`src/rtl/sd_clk_ctrl.sv`:
```
// sd_clk_ctrl: PLL lock sequencing and slow/fast select for the SD clock divider.
// Ports: iclk, irst | ilocked, ifast_req, iclr_err -> osel_clk, oready, olock_lost.
module sd_clk_ctrl #(
  parameter int LOCK_WAIT   = 1024,
  parameter int SWITCH_WAIT = 16,
  parameter int SYNC_STAGES = 2
) (
  input  logic iclk,
  input  logic irst,
  input  logic ilocked,
  input  logic ifast_req,
  input  logic iclr_err,
  output logic osel_clk,
  output logic oready,
  output logic olock_lost
);

  localparam int MAXW =
    (LOCK_WAIT > SWITCH_WAIT) ? LOCK_WAIT : SWITCH_WAIT;
  localparam int CW = $clog2(MAXW + 1);

  localparam logic [CW-1:0] LOCK_LD = CW'(LOCK_WAIT - 1);
  localparam logic [CW-1:0] SW_LD   = CW'(SWITCH_WAIT - 1);
  localparam logic [CW-1:0] ONE     = CW'(1);

  typedef enum logic [1:0] {
    WAIT_LOCK,
    SETTLE,
    STABLE,
    SWITCH
  } state_t;

  state_t  state, state_n;
  logic [CW-1:0] cnt, cnt_n;
  logic [SYNC_STAGES-1:0] sync;
  logic lock_s;
  logic sel_n, rdy_n, lost_n;

  assign lock_s = sync[SYNC_STAGES-1];

  always_ff @(posedge iclk) begin
    if (irst) begin
      sync       <= '0;
      state      <= WAIT_LOCK;
      cnt        <= '0;
      osel_clk   <= 1'b0;
      oready     <= 1'b0;
      olock_lost <= 1'b0;
    end else begin
      sync       <= {sync[SYNC_STAGES-2:0], ilocked};
      state      <= state_n;
      cnt        <= cnt_n;
      osel_clk   <= sel_n;
      oready     <= rdy_n;
      olock_lost <= lost_n;
    end
  end

  always_comb begin
    state_n = state;
    cnt_n   = cnt;
    sel_n   = osel_clk;
    rdy_n   = oready;
    // a loss detected below overrides the clear
    lost_n  = olock_lost & ~iclr_err;
    unique case (state)
      WAIT_LOCK: begin
        sel_n = 1'b0;
        rdy_n = 1'b0;
        if (lock_s) begin
          state_n = SETTLE;
          cnt_n   = LOCK_LD;
        end
      end
      SETTLE: begin
        sel_n = 1'b0;
        rdy_n = 1'b0;
        if (!lock_s) begin
          state_n = WAIT_LOCK;
          cnt_n   = '0;
          lost_n  = 1'b1;
        end else if (cnt == '0) begin
          state_n = STABLE;
          rdy_n   = 1'b1;
        end else begin
          cnt_n = cnt - ONE;
        end
      end
      STABLE: begin
        if (!lock_s) begin
          state_n = WAIT_LOCK;
          cnt_n   = '0;
          sel_n   = 1'b0;
          rdy_n   = 1'b0;
          lost_n  = 1'b1;
        end else if (ifast_req != osel_clk) begin
          state_n = SWITCH;
          cnt_n   = SW_LD;
          sel_n   = ifast_req;
          rdy_n   = 1'b0;
        end else begin
          rdy_n = 1'b1;
        end
      end
      SWITCH: begin
        rdy_n = 1'b0;
        if (!lock_s) begin
          state_n = WAIT_LOCK;
          cnt_n   = '0;
          sel_n   = 1'b0;
          lost_n  = 1'b1;
        end else if (cnt == '0) begin
          state_n = STABLE;
          rdy_n   = 1'b1;
        end else begin
          cnt_n = cnt - ONE;
        end
      end
      default: begin
        state_n = WAIT_LOCK;
        cnt_n   = '0;
        sel_n   = 1'b0;
        rdy_n   = 1'b0;
      end
    endcase
  end

endmodule

```
`config.mk`:
```
export PLATFORM = asap7
export DESIGN_NAME = sd_clk_ctrl
export DESIGN_NICKNAME = d
export VERILOG_FILES = /design/src/rtl/sd_clk_ctrl.sv
export SDC_FILE = /design/constraint.sdc
export NUM_CORES = 1
export LEC_CHECK = 0
export ABC_AREA = 1
export BUFFER_PORTS_ARGS = -buffer_cell BUFx2_ASAP7_75t_R
export CAP_MARGIN = 20
export CORE_MARGIN = 2
export CORE_UTILIZATION = 45
export CORNER = TC
export DETAILED_ROUTE_END_ITERATION = 8
export PLACE_DENSITY_LB_ADDON = 0.15
export SLEW_MARGIN = 30
export SYNTH_ARGS = -nofsm -noshare
export SYNTH_HDL_FRONTEND = slang
export SYNTH_SLANG_ARGS = --single-unit
```
`constraint.sdc`:
```
# times in ps, capacitances in fF
create_clock -name iclk -period 630 [get_ports iclk]
set_input_delay 63 -clock iclk [delete_from_list [all_inputs] [get_ports iclk]]
set_output_delay 63 -clock iclk [all_outputs]
set_load 3 [all_outputs]
```
==> results of run 1 <==
how the worst min path moves through the flow:
stage                        from            endpoint  slack, ps  cells past startpoint
2_1_floorplan  sync[0]$_SDFF_PP0_  sync[1]$_SDFF_PP0_         49                      1
3_3_place_gp   sync[0]$_SDFF_PP0_  sync[1]$_SDFF_PP0_         49                      1
3_5_place_dp   sync[0]$_SDFF_PP0_  sync[1]$_SDFF_PP0_         49                      1
4_1_cts                   ilocked  sync[0]$_SDFF_PP0_         30                      2
5_1_grt                   ilocked  sync[0]$_SDFF_PP0_         28                      2
6_report                  ilocked  sync[0]$_SDFF_PP0_         31                      2
metrics by stage:
step | instance area, um^2 | worst slack (ps) | util (%) | power (mW) | hold slack, ps
floorplan | 16.2 | 368 | - | 0.0634 | 48.9
global placement | 17.7 | 340 | 52.6 | 0.0656 | 49.2
detailed placement | 17.7 | 341 | 52.6 | 0.0657 | 49.4
CTS | 18.0 | 341 | 53.5 | 0.0837 | 30.4
global route | 18.0 | 330 | 53.5 | 0.0863 | 27.6
finish | 18.0 | 341 | 53.5 | 0.0832 | 31.2
cell families (layout without fill, tap and decap cells):
| logic type | after synthesis | in the layout | share of synthesized area (%) |
|---|---|---|---|
| AO/OA/AOI/OAI | 38 | 38 | 26.1 |
| XOR/XNOR | 4 | 4 | 3.96 |
| flip-flops | 18 | 18 | 32.4 |
| buffers and inverters | 26 | 35 | 8.20 |
| AND/OR/NAND/NOR | 46 | 46 | 29.3 |
metal layers:
metal  GRT usage (%)  vias to the layer above  wire [um]
M7                 0                        -          0
M6                 0                        0          0
M5              1.01                        0          4
M4              1.43                        5         18
M3              6.80                       31        129
M2              7.21                      579        109
M1                 -                      439          -
worst register-to-register path: cells and delay by family, from the launching register on:
family | cells | stage delay, ps
AND/OR/NAND/NOR | 7 | 146
AO/OA/AOI/OAI | 1 | 52
flip-flops | 1 | 81
registers in the layout, indices dropped and copies added, names as in the netlist:
signal / cells
sync: 2
osel_clk: 1
olock_lost: 1
oready: 1
state: 2
cnt: 11
where the power goes:
group          switching, mW  internal (mW)
Sequential           0.00266         0.0365
Clock                 0.0113        0.00782
Combinational         0.0153        0.00963
cell usage in the layout (no fill, tap or decap), drive strengths merged:
cell / instances
AND2: 5
AND3: 2
AND5: 1
AO21: 6
AO221: 1
AOI21: 13
BUF: 11
DFFHQN: 18
INV: 24
NAND2: 14
NOR2: 19
NOR3: 3
OA21: 4
OA211: 2
OAI21: 12
OR3: 2
XOR2: 4
final cells by class:
class | count | share of cell area (%)
Inverter | 24 | 6.14
Tap cell | 42 | 6.79
Timing Repair Buffer | 7 | 2.83
Sequential cell | 18 | 29.1
Multi-Input combinational cell | 88 | 53.3
Clock buffer | 4 | 1.86
==> results.json, run 1 <==
{
  "outcome": "finished, final reports clean",
  "crit_path_end_kind": "flip-flop",
  "yosys.area.top_type": "DFFHQNx1",
  "cp.buffers_inverters": 0,
  "cts-root-buf": "BUFx2",
  "arrival_ps": 325,
  "firstDrtPassIters": 2,
  "wl_um": 262,
  "drive_gt1_share_pct": 26.2,
  "r2r_slack_ps": 341,
  "yosysSeqAreaShare_pct": 32.4,
  "cpMaxStageDelayCell": "DFFHQNx1",
  "cp_max_fo": 9,
  "multi_input_area_um2": 9.61,
  "yosysUniqueCellTypes": 22,
  "grt_max_degree": 11,
  "rsz0062_at_grt": "no",
  "synth_warnings": 1,
  "cts_resized": 0,
  "dpl.hpwl_um": 205,
  "wire_per_inst_um": 1.43,
  "setup_tns_ps": 0,
  "maxCapViolCount": 0,
  "die_w_um": 10.0,
  "dr.first_iter.drc_count": 20,
  "crit_family": "simple AND/OR/NAND/NOR gates",
  "syn_area_per_cell_um2": 0.123,
  "clock-sinks": 18,
  "worst_pin_slew_ps": 105,
  "netlist_area_um2": 16.2,
  "timing.rr.end": "cnt[6]$_SDFFE_PP0P_",
  "ys_ff_latch": 18,
  "hold_viol_final": 0,
  "area_growth_pct": 11.4,
  "yosysTopAreaCellShare_pct": 32.4,
  "worstPathCellList": "NAND2x2 > NOR2x2 > NAND2x2 > NOR2x2 > NAND2x2 > OAI21x1 > NOR2x1 > NOR2x1",
  "synth_most_common_cell": "INVx1",
  "cts_hold_buf": 0,
  "fillers": 178,
  "p_per_area_mw_per_mm2": 4610,
  "crit_path_start": "cnt[2]$_SDFFE_PP0P_",
  "finalSetupViolCount": 0,
  "cp.depth": 8,
  "overflow": 0,
  "max_stage_delay_ps": 81,
  "finalMaxSlewViolations": 0,
  "async_flop_share_pct": 0,
  "synth_nets": 137,
  "core_area_um2": 33.7,
  "crit_top_cell": "NAND2x2",
  "grt_pass1_wl_um": 441,
  "cts.clk_slew.worst_paths_ps": 34,
  "postCtsSetupBuffers": 0,
  "worstSkewPairLatency_ps": 46,
  "rr_worst_depth": 8,
  "grt_usage_pct": 3.40,
  "leakage_nw": 14.1,
  "hold_path.class": "primary input to flip-flop",
  "max_freq_ghz": 3.46,
  "portBuffers": 7,
  "pin_count": 8,
  "cts_htree_levels": 1,
  "gp_congestion": 0.488,
  "final_cells": 183,
  "dpl.cell_count": 179,
  "fin_crit_ps": 289,
  "cts_tree": "built",
  "num_vias": 1054,
  "cts_buffers": 3,
  "synth_area_leaders": "DFFHQNx1, AOI21x1, OAI21x1",
  "grt_pass1_vias": 1013,
  "viasPerCell": 5.76,
  "cp-endpoint": "cnt[6]$_SDFFE_PP0P_",
  "clock_skew_ps": 3.63,
  "start_util_pct": 48.1,
  "synth_commonest_cells": "INVx1, DFFHQNx1, NOR2x1",
  "worstSetupPathType": "flip-flop to flip-flop",
  "finalCritPeriodShare_pct": 45.9,
  "route.antenna.remaining_nets": 0,
  "cts_buffer_depth": 2,
  "die_h_um": 10.0,
  "maxSlewHeadroom_pct": 67.3,
  "route.detailed.drc": 0,
  "fin_nets": 147,
  "cp-start-kind": "flip-flop",
  "die-area_um2": 99.9,
  "n_antenna_cell": 0,
  "irDropWorstVdd_uv": 1020,
  "syn_inst": 132,
  "cp.required_ps": 666,
  "seqCellArea_um2": 5.25,
  "synth_ff_type": "DFFHQNx1",
  "timing.rr.start": "cnt[2]$_SDFFE_PP0P_",
  "rows": 21
}
Note: power is estimated with default switching activity, not from simulation.
==> run 2, diff against run 1 <==
==> constraint.sdc (replaced) <==
# times in ps, capacitances in fF
create_clock -name iclk -period 270 [get_ports iclk]
set_input_delay 27 -clock iclk [delete_from_list [all_inputs] [get_ports iclk]]
set_output_delay 27 -clock iclk [all_outputs]
set_load 3 [all_outputs]
==> run 2 against run 1 <==
Via count rose by 1.7%. Worst setup slack worse by 330 ps. Combinational power grew to 2.7 times the previous value. Clock power is 130% higher. Count of clock-buffer cells in the layout did not move. Critical path depth down 1. Register-to-register slack worse by 330 ps. Worst hold slack worse by 26 ps. Sequential cell count unchanged. Die area stayed put. Final cell count is 7.7% higher. Global-route usage is essentially flat. Critical path type unchanged.
==> results.json, run 2 (synthesis gave the netlist of run 1 again) <==
{
  "dr.first_iter.drc_count": 15,
  "power_frac_seq_pct": 44.5,
  "area_growth_pct": 19.3,
  "core_area_um2": 33.7,
  "fin_ws_ps": 12.6,
  "grt_max_degree": 11,
  "cp-start-kind": "flip-flop",
  "irDropWorstVdd_uv": 2520,
  "setup_tns_ps": 0,
  "final_cell_mix": "INVx1, DFFHQNx1, NOR2x1, AOI21x1",
  "dpl_worst_slack_ps": 4.89,
  "top_regs": "cnt: 11 flops, state: 2 flops, sync: 2 flops",
  "num_vias": 1072,
  "power.internal_mw": 0.133,
  "p_per_area_mw_per_mm2": 10400,
  "wl_m4_um": 20,
  "timing.rr.start": "osel_clk$_SDFFE_PP0P_",
  "grt_pass1_wl_um": 438,
  "cts_tree": "built",
  "min_path_cells": 3,
  "place_area_um2": 18.7,
  "power.switching_mw": 0.0687,
  "wire_per_inst_um": 1.31,
  "route.detailed.drc": 0,
  "cts_htree_levels": 1,
  "clock_skew_ps": 3.40,
  "gp_congestion": 0.477,
  "cts-root-buf": "BUFx2",
  "fillers": 176,
  "largest_register": "cnt",
  "worstHoldEndpoint": "olock_lost$_SDFF_PP0_",
  "top_layer": "M5",
  "r2r_slack_ps": 13,
  "start_util_pct": 48.1,
  "die-area_um2": 99.9,
  "outcome": "finished, final reports clean",
  "cp.required_ps": 304,
  "firstDrtPassIters": 2,
  "wl_m3_um": 124,
  "dpl.hpwl_um": 211,
  "cts.clk_slew.worst_paths_ps": 32,
  "p_comb_share_pct": 33.9,
  "portBuffers": 7,
  "worstSetupPathType": "flip-flop to flip-flop",
  "p_clk_share_pct": 21.6,
  "wl_um": 259,
  "overflow": 0,
  "maxSlewHeadroom_pct": 68.2,
  "route.antenna.remaining_nets": 0,
  "cts_buffers": 3,
  "finalMaxSlewViolations": 0,
  "drive_gt1_share_pct": 32.9,
  "rr_worst_depth": 7,
  "final_core_util_pct": 57.3,
  "worstSkewPairLatency_ps": 46,
  "die_h_um": 10.0,
  "viasPerCell": 5.44,
  "hold_path.class": "primary input to flip-flop",
  "grt_usage_pct": 3.38,
  "clock-sinks": 18,
  "pin_count": 8,
  "p_sw_share_pct": 34.1,
  "timing.rr.end": "cnt[6]$_SDFFE_PP0P_",
  "fin_crit_ps": 257,
  "n_antenna_cell": 0,
  "grt_pass1_vias": 1035,
  "rows": 21,
  "hold_start": "iclr_err",
  "wl_m2_um": 108,
  "rsz0062_at_grt": "no",
  "cts_buffer_depth": 2,
  "finalSetupViolCount": 0,
  "arrival_ps": 291,
  "cp_max_fo": 9,
  "largest_register_ffs": 11,
  "die_w_um": 10.0,
  "worst_pin_slew_ps": 102,
  "mostFrequentLayoutCell": "INVx1",
  "fin_nets": 161,
  "fin_area_um2": 19.3,
  "finalCritPeriodShare_pct": 95.3,
  "max_freq_ghz": 3.89,
  "crit_path_end_kind": "flip-flop",
  "leakage_nw": 16.3,
  "maxCapViolCount": 0,
  "hold_viol_final": 0
}
run 2: power by group through the flow:
stage | clock network, mW | logic [mW] | registers [mW]
floorplan | 0 | 0.0540 | 0.0938
global route | 0.0477 | 0.0715 | 0.0900
detailed placement | 0 | 0.0671 | 0.0931
global placement | 0 | 0.0669 | 0.0930
finish | 0.0435 | 0.0682 | 0.0896
CTS | 0.0442 | 0.0677 | 0.0897
run 2: layer usage:
metal,vias to the layer above,track usage [%]
M2,555,7.29
M4,8,1.34
M5,0,1.17
M7,-,0
M6,0,0
M3,42,6.59
M1,467,-
run 2: worst max-delay path: stages, from the launching register on:
cell and delay [ps]:
DFFHQNx1 64, XOR2x2 41, NAND2x1 14, AOI21x1 34, INVx2 16, OAI21x1 30, NOR2x1 30, NOR2x1 14
run 2: worst max-delay path by stage:
stage / start / to / slack (ps)
after global routing: cnt[3]$_SDFFE_PP0P_ / cnt[7]$_SDFFE_PP0P_ / 1
final: osel_clk$_SDFFE_PP0P_ / cnt[6]$_SDFFE_PP0P_ / 13
after CTS: cnt[1]$_SDFFE_PP0P_ / cnt[9]$_SDFFE_PP0P_ / 2
after detailed placement: cnt[1]$_SDFFE_PP0P_ / cnt[0]$_SDFFE_PP0P_ / 5
after floorplan: cnt[2]$_SDFFE_PP0P_ / cnt[6]$_SDFFE_PP0P_ / 8
after global placement: cnt[3]$_SDFFE_PP0P_ / cnt[0]$_SDFFE_PP0P_ / 9
run 2: area by class of cell:
| type | count | area [um^2] | area share [%] |
|---|---|---|---|
| Multi-Input combinational cell | 88 | 9.61 | 49.8 |
| Inverter | 24 | 1.11 | 5.74 |
| Timing Repair Buffer | 21 | 1.78 | 9.21 |
| Clock buffer | 4 | 0.335 | 1.74 |
| Tap cell | 42 | 1.22 | 6.34 |
| Sequential cell | 18 | 5.25 | 27.2 |
run 2: per-stage QoR:
step                      power [mW]  instances  hold slack [ps]
final                          0.201        197             5.58
after global placement         0.160        191             49.1
after floorplan                0.148        132             34.1
after global routing           0.209        197             2.40
after CTS                      0.202        196             5.27
after detailed placement       0.160        191             49.2
run 2: what timing repair did:
| item | CTS | global route |
|---|---|---|
| setup endpoints to repair | 0 | 3 |
| setup buffers | 0 | 1 |
| endpoints found under the hold margin | 1 | 0 |
| resized for setup | 0 | 0 |
| hold buffers | 1 | 0 |
==> run 3, diff against run 2 <==
--- a/config.mk
+++ b/config.mk
@@ -13,7 +13,9 @@
 export CORNER = TC
 export DETAILED_ROUTE_END_ITERATION = 8
 export PLACE_DENSITY_LB_ADDON = 0.15
+export REMOVE_ABC_BUFFERS = 1
 export SLEW_MARGIN = 30
 export SYNTH_ARGS = -nofsm -noshare
 export SYNTH_HDL_FRONTEND = slang
 export SYNTH_SLANG_ARGS = --single-unit
+export TNS_END_PERCENT = 50
==> run 3 against run 2 <==
Sequential share of layout area is 0.082 points higher. Register-to-register slack hardly changed. Sequential power is 0.4% higher. Clock power is 1% higher. Critical path type unchanged. Highest routed layer unchanged.
==> results.json, run 3 (synthesis gave the netlist of run 1 again) <==
{
  "outcome": "finished, final reports clean",
  "p_per_area_mw_per_mm2": 10500,
  "cp.required_ps": 306,
  "finalCritPeriodShare_pct": 95.8,
  "crit_family": "flip-flops",
  "viasPerCell": 5.37,
  "cp-endpoint": "cnt[4]$_SDFFE_PP0P_",
  "cts_buffers": 3,
  "area_growth_pct": 18.9,
  "cp.buffers_inverters": 2,
  "timing.rr.end": "cnt[4]$_SDFFE_PP0P_",
  "final_cells": 197,
  "hold_path.class": "primary input to flip-flop",
  "rsz0062_at_grt": "no",
  "finalMaxSlewViolations": 0,
  "dpl.cell_count": 189,
  "wire_per_inst_um": 1.33,
  "fin_nets": 161,
  "clock_skew_ps": 4.05,
  "cts_buffer_depth": 2,
  "gp_congestion": 0.470,
  "crit_path_start": "cnt[1]$_SDFFE_PP0P_",
  "route.antenna.remaining_nets": 0,
  "cp_max_fo": 4,
  "cts-root-buf": "BUFx2",
  "worstSkewPairLatency_ps": 46,
  "grt_pass1_vias": 979,
  "firstDrtPassIters": 4,
  "maxSlewHeadroom_pct": 66.8,
  "worstPathCellList": "NAND2x2 > NOR2x2 > NAND2x2 > BUFx3 > NOR3x1 > AOI21x1 > BUFx3 > OAI21x1 > AOI21x1",
  "wl_m3_um": 124,
  "num_vias": 1058,
  "die_h_um": 10.0,
  "cts.clk_slew.worst_paths_ps": 34,
  "maxCapViolCount": 0,
  "dr.first_iter.drc_count": 13,
  "crit_path_end_kind": "flip-flop",
  "overflow": 0,
  "final_core_util_pct": 57.1,
  "fillers": 187,
  "top_regs": "cnt: 11 flops, state: 2 flops, sync: 2 flops",
  "r2r_slack_ps": 11,
  "grt_max_degree": 11,
  "final_cell_mix": "INVx1, DFFHQNx1, NOR2x1, AOI21x1, BUFx3",
  "cts_htree_levels": 1,
  "pin_count": 8,
  "n_antenna_cell": 0,
  "dpl.hpwl_um": 211,
  "setup_tns_ps": 0,
  "worstSetupPathType": "flip-flop to flip-flop",
  "largest_register": "cnt",
  "fin_crit_ps": 259,
  "cpMaxStageDelayCell": "DFFHQNx1",
  "grt_usage_pct": 3.39,
  "irDropWorstVdd_uv": 2760,
  "arrival_ps": 294,
  "largest_register_ffs": 11,
  "max_freq_ghz": 3.87,
  "grt_pass1_wl_um": 434,
  "route.detailed.drc": 0,
  "core_area_um2": 33.7,
  "cts_tree": "built",
  "mostFrequentLayoutCell": "INVx1",
  "max_stage_delay_ps": 73,
  "wl_um": 262,
  "timing.rr.start": "cnt[1]$_SDFFE_PP0P_",
  "hold_viol_final": 0,
  "wl_m2_um": 114,
  "worst_pin_slew_ps": 106,
  "cp.depth": 9,
  "cp-start-kind": "flip-flop",
  "rr_worst_depth": 9,
  "die-area_um2": 99.9,
  "portBuffers": 7,
  "clock-sinks": 18,
  "finalSetupViolCount": 0,
  "die_w_um": 10.0,
  "wl_m4_um": 16,
  "start_util_pct": 48.1,
  "drive_gt1_share_pct": 32.9,
  "leakage_nw": 16.1,
  "rows": 21
}
run 3: cell count changes in the layout (fill, tap and decap cells not counted):
cell    before  now
BUFx3       12   13
BUFx6f       1    0
run 3: power breakdown:
part,switching [mW],internal [mW],leakage (nW)
sequential,0.00482,0.0852,4.02
combinational,0.0386,0.0291,11.8
clock,0.0258,0.0182,0.341
total,0.0692,0.132,16.1
run 3: layout make-up:
cell class	instances	area [um^2]	area share, %
sequential	18	5.25	27.3
multi-input combinational	88	9.61	49.9
clock buffer	4	0.335	1.74
timing repair buffer	21	1.72	8.94
inverter	24	1.11	5.76
tap	42	1.22	6.36
run 3: how the worst min path moves through the flow:
stage	from	to	slack (ps)	cells after the start
after floorplan	irst	cnt[4]$_SDFFE_PP0P_	22	1
after global placement	sync[0]$_SDFF_PP0_	sync[1]$_SDFF_PP0_	50	1
after detailed placement	sync[0]$_SDFF_PP0_	sync[1]$_SDFF_PP0_	50	1
after CTS	iclr_err	olock_lost$_SDFF_PP0_	5	3
after global routing	iclr_err	olock_lost$_SDFF_PP0_	3	3
final	irst	cnt[4]$_SDFFE_PP0P_	4	2
run 3: repair_timing:
| item | in CTS | in global routing |
|---|---|---|
| resized for setup | 0 | 0 |
| setup endpoints to repair | 0 | 7 |
| hold buffers | 1 | 0 |
| setup buffers | 0 | 3 |
| hold endpoints to repair | 1 | 0 |
run 3: routing by layer:
layer	track usage [%]	share of wire, %
M2	7.93	44
M3	6.09	47
M4	1.26	6.1
M6	0	0
M5	1.22	2.3
M7	0	0
run 3: per-stage QoR:
stage	total power, mW	setup slack (ps)	hold WS (ps)	area, um^2
global placement	0.159	9.31	50.0	18.6
finish	0.202	11.3	3.79	19.2
detailed placement	0.159	3.93	50.3	18.6
floorplan	0.146	7.81	21.7	16.0
global route	0.209	0.696	2.64	19.2
CTS	0.201	2.16	5.00	19.0
run 3: worst register-to-register path, stage by stage (launching register included):
cell and delay (ps):
DFFHQNx1 73, NAND2x2 23, NOR2x2 18, NAND2x2 18, BUFx3 25, NOR3x1 14
AOI21x1 23, BUFx3 29, OAI21x1 14, AOI21x1 13
